## src/rtl/nano_v_core.sv

```systemverilog
// nano_v_core: bit-serial RV32E execute core.
// One instruction per execute pass: 32 clocks with cycle=0 and counter stepping 0..31, one result
// bit per clock (LSB first). Operand bits are read straight out of the register file by index,
// so shifts complete in one pass. rd is written on the counter=31 clock only.
// Ports:
//   clk            sole clock, rising edge
//   rstn           synchronous reset, active HIGH (1 = reset)
//   next_instr     lookahead instruction bits, unused by the core
//   instr          current instruction, stable for the whole pass
//   cycle          phase: 0 = execute pass, 1-7 = idle
//   counter        bit index of the current clock
//   pc             serial PC bit[counter]
//   data_in        serial load data bit[counter]
//   shift_data_out shift data_out right during idle phases
//   shift_pc       PC shift-register advance request (high during execute)
//   data_out       result / store-data shift register
//   branch         registered taken-flow-change flag
module nano_v_core (
  input  logic        clk,
  input  logic        rstn,
  input  logic [30:0] next_instr,
  input  logic [31:0] instr,
  input  logic [2:0]  cycle,
  input  logic [4:0]  counter,
  input  logic        pc,
  input  logic        data_in,
  input  logic        shift_data_out,
  output logic        shift_pc,
  output logic [31:0] data_out,
  output logic        branch
);

  localparam logic [6:0] OpLoad   = 7'b0000011;
  localparam logic [6:0] OpImm    = 7'b0010011;
  localparam logic [6:0] OpAuipc  = 7'b0010111;
  localparam logic [6:0] OpStore  = 7'b0100011;
  localparam logic [6:0] OpReg    = 7'b0110011;
  localparam logic [6:0] OpLui    = 7'b0110111;
  localparam logic [6:0] OpBranch = 7'b1100011;
  localparam logic [6:0] OpJalr   = 7'b1100111;
  localparam logic [6:0] OpJal    = 7'b1101111;

  logic [31:0] regs [16];
  logic [31:0] data_out_q, data_out_d;
  logic        branch_q, branch_d;
  logic        carry_q, carry_d;
  logic        eq_q, eq_d;

  logic unused_next_instr;
  assign unused_next_instr = ^next_instr;

  // Decode
  logic [6:0]  opcode;
  logic [2:0]  funct3;
  logic        alt;
  logic [4:0]  rd;
  logic [3:0]  rs1_idx, rs2_idx;
  logic [31:0] rs1_val, rs2_val, imm_i, imm_u, op_b;
  logic        is_alu, is_sub, is_slt, writes_rd, last;

  assign opcode  = instr[6:0];
  assign funct3  = instr[14:12];
  assign alt     = instr[30];
  assign rd      = instr[11:7];
  assign rs1_idx = instr[18:15];
  assign rs2_idx = instr[23:20];
  assign rs1_val = (rs1_idx == 4'd0) ? 32'd0 : regs[rs1_idx];
  assign rs2_val = (rs2_idx == 4'd0) ? 32'd0 : regs[rs2_idx];
  assign imm_i   = {{20{instr[31]}}, instr[31:20]};
  assign imm_u   = {instr[31:12], 12'd0};
  assign op_b    = (opcode == OpImm) ? imm_i : rs2_val;

  assign is_alu  = (opcode == OpReg) || (opcode == OpImm);
  assign is_slt  = is_alu && (funct3[2:1] == 2'b01);
  // Subtract (rs2/imm inverted, carry-in 1) for SUB, set-less-than and all conditional branches
  assign is_sub  = ((opcode == OpReg) && (funct3 == 3'b000) && alt) || is_slt ||
                   (opcode == OpBranch);
  assign writes_rd = is_alu || (opcode == OpLui) || (opcode == OpAuipc) || (opcode == OpJal) ||
                     (opcode == OpJalr) || (opcode == OpLoad);
  assign last    = (cycle == 3'd0) && (counter == 5'd31);

  // Serial adder
  logic a_bit, b_raw, b_eff, cin, sum_bit, carry_next;

  always_comb begin
    a_bit = 1'b0;
    b_raw = 1'b0;
    case (opcode)
      OpReg, OpImm, OpBranch: begin
        a_bit = rs1_val[counter];
        b_raw = op_b[counter];
      end
      OpAuipc: begin
        a_bit = pc;
        b_raw = imm_u[counter];
      end
      OpJal, OpJalr: begin
        a_bit = pc;
        b_raw = (counter == 5'd2);
      end
      default: ;
    endcase
  end

  assign b_eff      = b_raw ^ is_sub;
  assign cin        = (counter == 5'd0) ? is_sub : carry_q;
  assign sum_bit    = a_bit ^ b_eff ^ cin;
  assign carry_next = (a_bit & b_eff) | (a_bit & cin) | (b_eff & cin);

  // Comparison flags; meaningful on the counter=31 clock where a/b/sum are the sign bits
  logic eq_now, lt, ltu, taken;
  assign eq_now = ((counter == 5'd0) ? 1'b1 : eq_q) & ~sum_bit;
  assign lt     = (a_bit ^ b_raw) ? a_bit : sum_bit;
  assign ltu    = ~carry_next;

  always_comb begin
    case (funct3)
      3'b000:  taken = eq_now;
      3'b001:  taken = ~eq_now;
      3'b100:  taken = lt;
      3'b101:  taken = ~lt;
      3'b110:  taken = ltu;
      3'b111:  taken = ~ltu;
      default: taken = 1'b0;
    endcase
  end

  // Shifter: pick the source bit directly by index
  logic [4:0] sh;
  logic [5:0] idx_r;
  logic       sll_bit, srl_bit;
  assign sh      = (opcode == OpImm) ? instr[24:20] : rs2_val[4:0];
  assign idx_r   = {1'b0, counter} + {1'b0, sh};
  assign sll_bit = (counter >= sh) ? rs1_val[counter - sh] : 1'b0;
  assign srl_bit = idx_r[5] ? (alt & rs1_val[31]) : rs1_val[idx_r[4:0]];

  logic alu_bit, res_bit;
  always_comb begin
    case (funct3)
      3'b000:  alu_bit = sum_bit;
      3'b001:  alu_bit = sll_bit;
      3'b100:  alu_bit = rs1_val[counter] ^ op_b[counter];
      3'b101:  alu_bit = srl_bit;
      3'b110:  alu_bit = rs1_val[counter] | op_b[counter];
      3'b111:  alu_bit = rs1_val[counter] & op_b[counter];
      default: alu_bit = 1'b0;  // SLT/SLTU shift zeros, flag inserted at writeback
    endcase
  end

  always_comb begin
    case (opcode)
      OpReg, OpImm:          res_bit = alu_bit;
      OpLui:                 res_bit = imm_u[counter];
      OpAuipc, OpJal, OpJalr: res_bit = sum_bit;
      OpLoad:                res_bit = data_in;
      OpStore:               res_bit = rs2_val[counter];
      default:               res_bit = 1'b0;
    endcase
  end

  logic [31:0] wb_val;
  assign wb_val = is_slt ? {31'd0, funct3[0] ? ltu : lt} : {res_bit, data_out_q[31:1]};

  // Next state
  always_comb begin
    data_out_d = data_out_q;
    carry_d    = carry_q;
    eq_d       = eq_q;
    branch_d   = branch_q;
    if (cycle == 3'd0) begin
      data_out_d = last ? wb_val : {res_bit, data_out_q[31:1]};
      carry_d    = carry_next;
      eq_d       = eq_now;
      if (last) begin
        branch_d = (opcode == OpJal) || (opcode == OpJalr) || ((opcode == OpBranch) && taken);
      end
    end else if (shift_data_out) begin
      data_out_d = {1'b0, data_out_q[31:1]};
    end
  end

  always_ff @(posedge clk) begin
    if (rstn) begin
      data_out_q <= 32'd0;
      branch_q   <= 1'b0;
      carry_q    <= 1'b0;
      eq_q       <= 1'b0;
    end else begin
      data_out_q <= data_out_d;
      branch_q   <= branch_d;
      carry_q    <= carry_d;
      eq_q       <= eq_d;
    end
  end

  // Register file is not reset; entry 0 is never written and never read
  logic rf_we;
  assign rf_we = last && writes_rd && (rd != 5'd0) && !rd[4];

  always_ff @(posedge clk) begin
    if (!rstn && rf_we) begin
      regs[rd[3:0]] <= wb_val;
    end
  end

  assign shift_pc = (cycle == 3'd0);
  assign data_out = data_out_q;
  assign branch   = branch_q;

endmodule

```

## config.mk

```make
export PLATFORM = asap7
export DESIGN_NAME = nano_v_core
export DESIGN_NICKNAME = d
export VERILOG_FILES = /design/src/rtl/nano_v_core.sv
export SDC_FILE = /design/constraint.sdc
export NUM_CORES = 1
export LEC_CHECK = 0
export BUFFER_PORTS_ARGS = -buffer_cell BUFx2_ASAP7_75t_R
export CAP_MARGIN = 10
export CELL_PAD_IN_SITES_DETAIL_PLACEMENT = 1
export CELL_PAD_IN_SITES_GLOBAL_PLACEMENT = 1
export CORE_MARGIN = 1
export CORE_UTILIZATION = 32
export CORNER = BC
export DETAILED_ROUTE_END_ITERATION = 8
export PLACE_DENSITY = 0.71
export SYNTH_ARGS = -nofsm -noshare
export SYNTH_HDL_FRONTEND = slang
export SYNTH_SLANG_ARGS = --single-unit
```

## constraint.sdc

```tcl
# times in ps, capacitances in fF
create_clock -name clk -period 481 [get_ports clk]
set_clock_uncertainty 10 [all_clocks]
set_input_delay 48.1 -clock clk [delete_from_list [all_inputs] [get_ports clk]]
set_output_delay 48.1 -clock clk [all_outputs]
set_load 1 [all_outputs]
```

Word-level counts from Yosys, hierarchy flattened:

Memory sizes are Yosys's and may differ from the RTL's.
Index checks and enable logic that the tools add are counted.

* register bits after elaboration: 35
* bits in latches: 0
* memory bits (writable): 512
* memory bits (read-only): 0
* bits of input ports: 76
* output and inout bits: 34
* memories kept: 1

Memory list
* regs: depth 16, bits a word 32, rd ports 2, clocked after Yosys merged registers in 0, write ports 1, RTL line 43 `logic [31:0] regs [16];`

* add/sub/neg operators: 2
* multipliers: 0
* div/mod/pow operators: 0
* magnitude comparators: 4
* eq/ne operators: 17
* shifts and indexed selects: 0
* multiplexer cells: 33
* bitwise gates (word level): 18
* reductions and logical operators: 33

Operator list (count)
* $mux 32: 7
* $bmux 1 s5: 6
* $eq 7x6->1 const B: 3
* $eq 7x7->1 const B: 3
* $lt 5x6->1 const B: 3
* $eq 7x5->1 const B: 2
* $mux 1: 14
* $eq 3x3->1 const B: 4
* $pmux 1 s6: 2
* $logic_or 1x1->1: 10
* $logic_and 1x1->1: 9
* $logic_not 4->1: 2
* $eq 7x2->1 const B: 1
* $add 5x5->6: 1
* $and 1x1->1: 6
* $logic_not 3->1: 2
* $reduce_or 3->1: 2
* $eq 5x2->1 const B: 1
* $eq 5x5->1 const B: 1
* $ge 5x5->1: 1
* $logic_not 5->1: 1
* $mux 5: 1
* $pmux 1 s5: 1
* $reduce_bool 5->1: 1
* 12 further kinds: 23

Logic depth before layout (Yosys ltp):

Gate-level depths: netlist (run 1).

* depth after elaboration: 15
* gate-level depth with buffers: 25
* mapped depth without buffers: 21

Worst setup path before layout (run 1):

No wires, ideal clock.

* path type: input to register
* from: in instr[20]
* to: mem regs[11][31]
* setup time: 15.0 ps
* arrival time: 496.0 ps
* required time: 456.0 ps
* setup slack: -40.0 ps
* stages: 23
* path buffers: 4
* path through: BUFx3 > BUFx3 > BUFx2 > AND2x2 > AO21x1 > AOI221x1 > AO32x1 > OA21x2 > INVx1 > FAx1 > INVx1 > FAx1 > INVx1 > FAx1 > INVx1 > OR2x2 > AO21x1 > OA211x2 > AOI21x1 > AO221x1 > OA31x2 > BUFx6f > OA22x2

* word-level cells in the longest chain between the ends: 12
* elaborated cells between the ends (all ways): 30

RTL lines
* start, declared: RTL line 22 `input logic [31:0] instr,`
* branches (longest 10 deep; another with $mem_v2 16x32)
* $pmux 1 s5 *: RTL line 151 `case (opcode)`
* $mux 32 *: RTL line 162 `assign wb_val = is_slt ? {31'd0, funct3[0] ? ltu : lt} : {res_bit, data_out_q[31:1]};`
* end, declared: RTL line 43

Mark *: on every way between the ends. The select of a mux whose other input is x is not followed.

==> results.py, run 1 <==
metrics = {
    "pwr": {
        "p_sw_w": 0.00106,
        "irDropWorstVdd_uv": 4990,
        "p_clk_share_pct": 37.2,
        "p_total_w": 0.00374,
        "p_seq_share_pct": 43.1,
        "power_density_nw_per_um2": 7090,
        "p_int_w": 0.00268,
        "combPwrFrac_pct": 19.7,
        "p_leak_nw": 366,
        "power_switching_share_pct": 28.3,
    },
    "drt": {
        "wl_per_cell_um": 3.71,
        "antenna_left": 0,
        "drtIter0Drc": 1121,
        "drc": 0,
        "drtPass1Iterations": 6,
        "num_vias": 41200,
        "routed_wl_um": 17200,
        "via_per_inst": 8.85,
    },
    "logic_synthesis": {
        "synthesis.area_per_instance_sq_um": 0.118,
        "synth-compound-area-share_pct": 32.7,
        "syn_area_sq_um": 475,
        "synth_cells": 4034,
        "yosys_warnings": 2,
        "ys_seq_area_share_pct": 31.6,
        "async_flop_share_pct": 0,
        "synth_comb_area_leader": "compound AO/OA/AOI/OAI gates",
        "synth_cell_type_count": 47,
        "ys.flop_type": "DFFHQNx1",
        "synthAdderAreaFrac_pct": 0.384,
        "synth_nets": 4117,
        "synth-seq-cells": 515,
        "yosys.area_share.simple_pct": 26.0,
        "synth_xor_area_share_pct": 0.236,
    },
    "sta": {
        "hold_viol": 0,
        "fmax_mhz": 2130,
        "finalSetupViolCount": 0,
        "drv_slew": 0,
        "hold_ws_ps": 6.99,
        "tightest_slew_ps": 187,
        "final.min_clock_period_ps": 470,
        "rsz0062_at_grt": "no",
        "period_share_pct": 97.7,
        "max-slew-margin-rel_pct": 41.6,
    },
    "place": {
        "io_buffers": 78,
        "dp_hpwl_um": 12600,
        "place_congestion": 0.631,
    },
    "floorplanning": {
        "dieArea_sq_um": 1640,
        "die_w_um": 40.5,
        "die-height_um": 40.5,
        "core_sq_um": 1470,
        "pin_count": 110,
        "start_util_pct": 32.2,
        "fp-row-count": 142,
    },
    "clock_network": {
        "clock_path_buffers": 3,
        "clk_pin_slew_worst_paths_ps": 19,
        "htreeDepth": 1,
        "cts_tree": "done",
        "cts.sinks": 515,
        "clkLatencyLatePin_ps": 86,
        "cts_root_buf": "BUFx8",
        "cts_inserted_buffers": 30,
    },
    "setup_path": {
        "arrival_ps": 536,
        "cp-end-kind": "register",
        "crit_fanout": 8,
        "startpoint": "regs[11][0]",
        "startpoint_type": "register",
        "path_class": "reg -> reg",
        "cp.required_ps": 547,
        "r2r_start": "regs[11][0]",
    },
    "run": {
        "cap_viol_max_count": 0,
    },
    "min_path": {
        "hold_path_class": "in -> reg",
        "min-delay-start": "cycle[0]",
    },
    "global_routing": {
        "grt.overflow.total": 0,
        "gr-usage-m2_pct": 27.7,
        "track_usage_pct": 12.0,
        "use_m3_pct": 25.3,
        "grt_pass1_wl_um": 23800,
        "grt_max_degree": 39,
        "grt_pass1_vias": 35400,
        "grtUsagem4_pct": 3.69,
        "busiest_layer": "M2",
    },
    "outcome": {
        "status": "finished clean",
    },
    "cells_and_area": {
        "multiInputGateArea_sq_um": 282,
        "area_growth_pct": 11.1,
        "final-seq-area_sq_um": 150,
        "n_fill_cell": 8685,
        "post-route-util_pct": 35.8,
        "antenna_cells": 0,
        "final_cell_mix": "AO21x1 (615), DFFHQNx1 (515), NAND2x1 (374)",
        "drive_gt1_share_pct": 34.4,
        "nNetsFinal": 4354,
        "final_common_cell": "AO21x1",
    },
}
stage by stage:
stage	setup WS [ps]	instance area (sq um)	cells	TNS, ps
global route	0.133	527	4651	0
finish	11.0	527	4651	0
floorplan	-9.49	478	4034	-175
CTS	3.48	526	4639	0
detailed placement	-58.5	511	4567	-1742
global placement	-60.4	511	4567	-1752
kinds of logic (layout without fill, tap and decap cells):
| group | Yosys count | count (layout) |
|---|---|---|
| xor gates and xnor gates | 7 | 7 |
| buffers and inverters | 704 | 964 |
| DFF | 515 | 515 |
| AOI/OAI and AO/OA | 1404 | 1405 |
| and+or+nand+nor | 1394 | 1394 |
| adders and majority gates | 10 | 10 |
state kept, by name, indices dropped and copies added, names as in the netlist:
register and count:
regs 480, carry_q 1, data_out 32, branch 1, eq_q 1
power by group through the flow:
stage	clock network [W]	registers, W	logic [W]
floorplan	0	0.00167	0.000508
global placement	0	0.00167	0.000714
detailed placement	0	0.00167	0.000717
CTS	0.00139	0.00161	0.000721
global route	0.00143	0.00161	0.000752
finish	0.00139	0.00161	0.000736
worst paths after layout:
kind            endpoint  slack, ps  cells after the start
min              carry_q          7                      5
min reg2reg  regs[10][0]         37                      2
max          regs[8][31]         11                     20
max reg2reg  regs[8][31]         11                     20
per-layer routing:
metal,wire [um],part of all wire (%)
M3,8410,49
M5,330,1.9
M4,2310,13
M7,0,0
M2,6180,36
M6,2,0.012
timing repair:
action / in CTS / in global routing
endpoints found under the setup margin: 1 / 32
endpoints found under the hold margin: 6 / 0
hold buffers: 15 / 0
setup buffers: 0 / 11
pin swaps: 1 / 15
gates cloned: 1 / 1
resized for setup: 0 / 10
area by class of cell:
class / count / area share (%)
clock inverters: 12 / 0.318
flip-flops and latches: 515 / 28.5
well taps: 356 / 1.97
clock buffers: 44 / 2.27
inverters: 337 / 2.84
repair buffers: 571 / 10.6
multi-input cells: 2816 / 53.5
critical path: stages, from the launching register on:
cell	delay, ps
DFFHQNx1	50
NAND2x1	8
OA211x2	27
OR3x1	24
AO221x2	32
AND3x1	15
INVx1	9
FAx1	14
INVx1	15
FAx1	31
BUFx3	19
INVx3	7
AO221x1	22
OA21x2	13
OR3x1	20
AO21x1	15
OA211x2	26
AOI21x1	8
AO221x2	31
OA31x2	32
OA22x2	21
synthesized netlist by cell type, types with 3 or more instances:
master / instances / area [sq um]
AND5x1: 5 / 0.583
OR4x1: 27 / 2.76
AOI21x1: 32 / 3.73
OA33x2: 6 / 0.875
XNOR2x2: 4 / 0.642
MAJx2: 3 / 0.394
OA31x2: 13 / 2.84
NOR2x1: 320 / 28.0
AOI221x1: 24 / 4.90
INVx1: 334 / 14.6
AND3x1: 184 / 16.1
OA21x2: 131 / 13.4
OAI22x1: 3 / 0.437
BUFx6f: 5 / 0.729
OR5x1: 7 / 0.816
OA221x2: 8 / 1.87
FAx1: 7 / 1.43
OR3x1: 120 / 10.5
AO32x1: 18 / 2.10
BUFx2: 319 / 23.3
OA211x2: 303 / 35.3
AO31x2: 6 / 1.40
AND4x1: 19 / 1.94
NAND3x1: 5 / 0.802
AOI22x1: 41 / 5.98
AND2x2: 288 / 25.2
AOI211x1: 38 / 6.65
AO22x1: 19 / 2.49
OAI21x1: 74 / 8.63
XOR2x2: 3 / 0.481
OR2x2: 43 / 3.76
AO221x1: 51 / 7.44
BUFx3: 40 / 3.50
AO21x1: 615 / 53.8
DFFHQNx1: 515 / 150
AO33x2: 3 / 0.437
OA22x2: 13 / 1.90
NAND2x1: 374 / 32.7
Note: power is estimated with default switching activity, not from simulation.
==> run 2, diff against run 1 <==
==> config.mk (replaced) <==
export PLATFORM = asap7
export DESIGN_NAME = nano_v_core
export DESIGN_NICKNAME = d
export VERILOG_FILES = /design/src/rtl/nano_v_core.sv
export SDC_FILE = /design/constraint.sdc
export NUM_CORES = 1
export LEC_CHECK = 0
export CAP_MARGIN = 10
export CELL_PAD_IN_SITES_DETAIL_PLACEMENT = 1
export CELL_PAD_IN_SITES_GLOBAL_PLACEMENT = 1
export CORE_MARGIN = 1
export CORE_UTILIZATION = 32
export CORNER = BC
export DETAILED_ROUTE_END_ITERATION = 8
export DONT_BUFFER_PORTS = 1
export PLACE_DENSITY = 0.7
export SYNTH_ARGS = -nofsm -noshare
export SYNTH_HDL_FRONTEND = slang
export SYNTH_SLANG_ARGS = --single-unit
==> run 2 against run 1 <==
  * The flow now finishes with violations (negative setup slack)
  * Routed wire length rose by 1.4%
  * Fmax shrank 5.2%
  * Sequential power barely moved
  * Largest power group unchanged
  * Core utilization decreased by 0.91 points
  * Register-to-register slack better by 5 ps
  * Critical path type is now in -> reg
  * Global-route usage increased by 0.064 points
  * Non-clock buffer count down 167
  * Via count decreased by 0.87%
  * Total power fell by 2.8%
  * Clock-buffer cell count is 4 higher
==> results.py, run 2 (synthesis results as in run 1) <==
metrics = {
    "place": {
        "place_ws_ps": -182,
        "dp_hpwl_um": 11600,
        "io_buffers": 0,
        "dp.cells": 4361,
        "place_congestion": 0.631,
    },
    "sta": {
        "finalSetupViolCount": 26,
        "tightest_slew_ps": 279,
        "max-slew-margin-rel_pct": 12.7,
        "period_share_pct": 103,
        "drv_slew": 0,
        "final.min_clock_period_ps": 496,
        "hold_viol": 0,
        "rsz0062_at_grt": "yes",
        "fmax_mhz": 2020,
        "fin_tns_setup_ps": -227,
        "setup_slack_ps": -15.0,
    },
    "outcome": {
        "violations": "negative setup slack",
        "status": "complete, but fails checks",
    },
    "drt": {
        "routed_wl_um": 17500,
        "drc": 0,
        "drtIter0Drc": 1108,
        "drtPass1Iterations": 4,
        "wl_per_cell_um": 3.90,
        "num_vias": 40800,
        "via_per_inst": 9.11,
        "antenna_left": 0,
    },
    "cells_and_area": {
        "final_common_cell": "AO21x1",
        "drive_gt1_share_pct": 31.7,
        "area_growth_pct": 8.24,
        "post-route-util_pct": 34.9,
        "final_cell_mix": "AO21x1 (615), DFFHQNx1 (515), NAND2x1 (374)",
        "antenna_cells": 0,
        "nNetsFinal": 4186,
        "largest_register_ffs": 480,
        "finalNonFillerCells": 4479,
    },
    "clock_network": {
        "cts.sinks": 515,
        "clock_path_buffers": 3,
        "htreeDepth": 1,
        "clk_pin_slew_worst_paths_ps": 15,
        "cts_tree": "done",
        "cts_root_buf": "BUFx8",
        "clkLatencyLatePin_ps": 86,
        "cts_inserted_buffers": 29,
    },
    "setup_path": {
        "cp-end-kind": "register",
        "path_class": "in -> reg",
        "crit_fanout": 143,
        "startpoint_type": "input port",
        "cp.required_ps": 536,
        "arrival_ps": 551,
    },
    "min_path": {
        "hold_path_class": "in -> reg",
    },
    "floorplanning": {
        "die_w_um": 40.5,
        "die-height_um": 40.5,
        "fp-row-count": 142,
        "pin_count": 110,
        "core_sq_um": 1470,
        "dieArea_sq_um": 1640,
        "start_util_pct": 32.2,
    },
    "pwr": {
        "power_density_nw_per_um2": 7070,
        "p_leak_nw": 355,
        "irDropWorstVdd_uv": 4460,
    },
    "global_routing": {
        "grt_pass1_vias": 34700,
        "grt_max_degree": 149,
        "grt.overflow.total": 0,
        "grt_pass1_wl_um": 23800,
        "track_usage_pct": 12.1,
    },
    "run": {
        "cap_viol_max_count": 0,
    },
}
[run 2: cell types whose count changed in the layout (fill, tap and decap cells not counted), sizes merged]
cell,change
CKINVDC,-1
INV,-8
BUF,-163
[run 2: path summary, 6_finish.rpt]
check	from	end	slack (ps)	cells past startpoint
worst max-delay path	instr[16]	regs[13][0]	-15	16
worst min-delay path	rstn	data_out[0]	9	3
worst max register to register	regs[3][0]	regs[14][31]	16	20
worst min register to register	data_out[0]	data_out[0]	37	2
[run 2: per-stage QoR]
step | hold slack (ps) | instance area (sq um) | total power [W]
finish | 9.40 | 514 | 0.00363
detailed placement | 35.4 | 492 | 0.00230
CTS | 0.750 | 511 | 0.00359
global route | 6.47 | 514 | 0.00368
global placement | 35.5 | 492 | 0.00230
floorplan | 33.7 | 478 | 0.00218
[run 2: what timing repair did]
item	4_1_cts	5_1_grt
pin swaps	29	35
resized for setup	35	4
setup buffers	9	14
setup endpoints to repair	34	35
hold endpoints to repair	84	0
hold buffers	31	0
cloned	7	6
[run 2: where the power goes]
group | internal (W) | switching (W)
combinational | 0.000339 | 0.000360
clock | 0.000709 | 0.000616
sequential | 0.00161 | 0.000000579
total | 0.00266 | 0.000976
[run 2: final cells by class]
type / instances / area [sq um]
tap: 356 / 10.4
multi-input combinational: 2816 / 282
fill: 8526 / 960
clock inverter: 3 / 0.219
timing repair buffer: 404 / 43.2
clock buffer: 48 / 12.2
sequential: 515 / 150
inverter: 337 / 15.4
[run 2: per-layer routing]
layer,vias up,track usage [%],wire (um)
M1,14100,-,-
M2,23300,28.8,6310
M3,3198,24.5,8270
M4,265,3.59,2500
M5,0,1.81,386
M6,0,0,0
M7,-,0,0
[run 2: worst max-delay path, cell delays in order]
cell,delay [ps]
OR2x2,48
OR3x1,34
NAND2x1,28
AOI221x1,29
OR4x1,36
AO21x1,19
OR5x1,39
AND3x1,19
FAx1,39
INVx1,19
AND4x1,25
OA31x2,23
NAND2x1,9
AO22x2,23
BUFx6f,17
AOI21x1,9
==> run 3, diff against run 2 <==
--- a/config.mk
+++ b/config.mk
@@ -14,6 +14,7 @@
 export DETAILED_ROUTE_END_ITERATION = 8
 export DONT_BUFFER_PORTS = 1
 export PLACE_DENSITY = 0.7
+export SETUP_SLACK_MARGIN = 20.0
 export SYNTH_ARGS = -nofsm -noshare
 export SYNTH_HDL_FRONTEND = slang
 export SYNTH_SLANG_ARGS = --single-unit
==> run 3 against run 2 <==
  * The run ends with max-slew violations, negative setup slack unresolved
  * Sequential cell count stayed put
  * Die area did not move
  * Sequential power hardly changed
  * Combinational power shrank 0.7%
  * Fmax decreased by 4.9%
  * Via count rose by 0.55%
  * Sequential share of layout area decreased by 0.11 points
  * Cell area rose by 0.39%
  * Clock-buffer cell count unchanged
  * Non-clock buffer count increased by 50
  * Critical path depth unchanged
  * Largest cell class unchanged
  * Largest power group unchanged
==> results.py, run 3 (synthesis results as in run 1) <==
metrics = {
    "clock_network": {
        "clkLatencyLatePin_ps": 85,
        "cts_inserted_buffers": 29,
        "htreeDepth": 1,
        "cts_root_buf": "BUFx8",
        "clock_path_buffers": 3,
        "cts_tree": "done",
        "clk_pin_slew_worst_paths_ps": 15,
        "cts.sinks": 515,
    },
    "cells_and_area": {
        "area_growth_pct": 8.65,
        "final_common_cell": "AO21x1",
        "antenna_cells": 0,
        "multiInputGateArea_sq_um": 282,
        "finalNonFillerCells": 4529,
        "fin_area_sq_um": 516,
        "final-seq-area_sq_um": 150,
        "final_cell_mix": "AO21x1 (615), DFFHQNx1 (515), NAND2x1 (374)",
        "drive_gt1_share_pct": 32.5,
        "n_fill_cell": 8533,
        "nNetsFinal": 4235,
        "largest_register_ffs": 480,
    },
    "global_routing": {
        "grt_pass1_vias": 34800,
        "grt_max_degree": 149,
        "grt_pass1_wl_um": 23900,
        "track_usage_pct": 12.2,
        "grt.overflow.total": 0,
    },
    "place": {
        "place_congestion": 0.647,
        "io_buffers": 0,
        "dp.cells": 4412,
        "place_area_sq_um": 498,
        "dp_hpwl_um": 12200,
    },
    "floorplanning": {
        "die_w_um": 40.5,
        "pin_count": 110,
        "fp-row-count": 142,
        "start_util_pct": 32.2,
        "core_sq_um": 1470,
        "dieArea_sq_um": 1640,
        "die-height_um": 40.5,
    },
    "setup_path": {
        "path_class": "in -> reg",
        "reg2regPathDepth": 19,
        "r2r_slack_ps": 10,
        "max_stage_delay_ps": 101,
        "startpoint_type": "input port",
        "crit_fanout": 143,
        "crit_buf_inv": 3,
        "crit_cells": 16,
        "startpoint": "instr[16]",
        "arrival_ps": 583,
        "r2r-end": "branch",
        "worstPathCellList": "OA211x2 > OAI21x1 > AOI221x1 > OR4x1 > AO21x1 > OR5x1 > AND3x1 > FAx1 > INVx1 > BUFx3 > BUFx6f > AO21x1 > XNOR2x2 > OA211x2 > OA21x2 > OA21x2",
        "r2r_start": "regs[15][6]",
        "cp_slowest_cell": "OA211x2",
        "setup.worst_path.end": "branch",
        "cp-end-kind": "register",
        "cp.required_ps": 543,
        "crit_family": "compound AO/OA/AOI/OAI gates",
    },
    "pwr": {
        "irDropWorstVdd_uv": 4490,
        "power_density_nw_per_um2": 7010,
        "p_leak_nw": 357,
    },
    "drt": {
        "route.m3.wl_um": 8230,
        "via_per_inst": 9.06,
        "wl_per_cell_um": 3.83,
        "routed_wl_um": 17400,
        "wirelength_m2_um": 6400,
        "drtPass1Iterations": 6,
        "antenna_left": 0,
        "num_vias": 41000,
        "drc": 0,
        "wl_m4_um": 2370,
        "drtIter0Drc": 1132,
    },
    "sta": {
        "setup_slack_ps": -40.4,
        "max-slew-margin-rel_pct": -11.8,
        "fmax_mhz": 1920,
        "tightest_slew_ps": 358,
        "hold_viol": 0,
        "drv_slew": 28,
        "final.min_clock_period_ps": 521,
        "finalSetupViolCount": 34,
        "period_share_pct": 108,
        "rsz0062_at_grt": "yes",
    },
    "min_path": {
        "hold_path_class": "in -> reg",
    },
    "outcome": {
        "status": "complete, but fails checks",
        "violations": "max-slew violations, negative setup slack",
    },
    "run": {
        "cap_viol_max_count": 0,
    },
}
[run 3: cell count changes in the layout (fill, tap and decap cells not counted), moves of 4 or more]
| cell | delta |
|---|---|
| BUFx8 | -4 |
| BUFx6f | +14 |
| BUFx16f | -7 |
| BUFx3 | +43 |
| BUFx2 | +12 |
[run 3: metrics by stage]
stage                     TNS [ps]  total power (W)  setup WS, ps  utilization, %  hold slack, ps
after floorplan               -172          0.00218         -9.20               -            33.7
after global placement       -2697          0.00232         -85.9            33.8            35.6
after detailed placement     -2521          0.00232         -83.9            33.8            35.8
after CTS                        0          0.00360          18.4            35.0           0.664
after global routing          -983          0.00367         -33.3            35.0            4.66
final                        -1120          0.00362         -40.4            35.0            8.36
[run 3: worst min-delay path by stage]
stage	end	slack, ps	depth (start not counted)	startpoint
after global placement	regs[2][0]	36	2	regs[2][0]
after global routing	branch	5	4	instr[12]
final	branch	8	5	counter[4]
after detailed placement	data_out[0]	36	1	rstn
after floorplan	data_out[0]	34	2	data_out[0]
after CTS	regs[1][20]	0.7	5	instr[9]
[run 3: what timing repair did]
action	4_1_cts	5_1_grt
gates cloned	2	0
pin swaps	33	17
resized for setup	12	5
setup endpoints to repair	20	34
hold endpoints to repair	83	0
hold buffers	39	0
setup buffers	19	5
[run 3: metal layers]
metal / share of wire [%] / global-route usage (%) / vias up
M6: 0 / 0 / 0
M1: - / - / 14200
M5: 2.1 / 1.73 / 0
M3: 47 / 24.6 / 3160
M4: 14 / 3.53 / 243
M2: 37 / 29.1 / 23500
M7: 0 / 0 / -
[run 3: cell type report]
cell class	instances	area share (%)
Multi-Input combinational cell	2815	54.7
Sequential cell	515	29.1
Timing Repair Buffer	454	8.90
Inverter	337	2.90
Clock buffer	48	2.29
Tap cell	356	2.01
Clock inverter	4	0.124
[run 3: where the power goes]
| group | total [W] | internal, W | switching [W] |
|---|---|---|---|
| combinational | 0.000694 | 0.000343 | 0.000350 |
| sequential | 0.00161 | 0.00161 | 0.000000583 |
| clock | 0.00131 | 0.000692 | 0.000619 |
[run 3: tightest hold or removal path: cells and delay by family]
kind | cells | cell delay, ps
and+or+nand+nor | 1 | 13
buffers and inverters | 2 | 26
AOI/OAI and AO/OA | 2 | 27
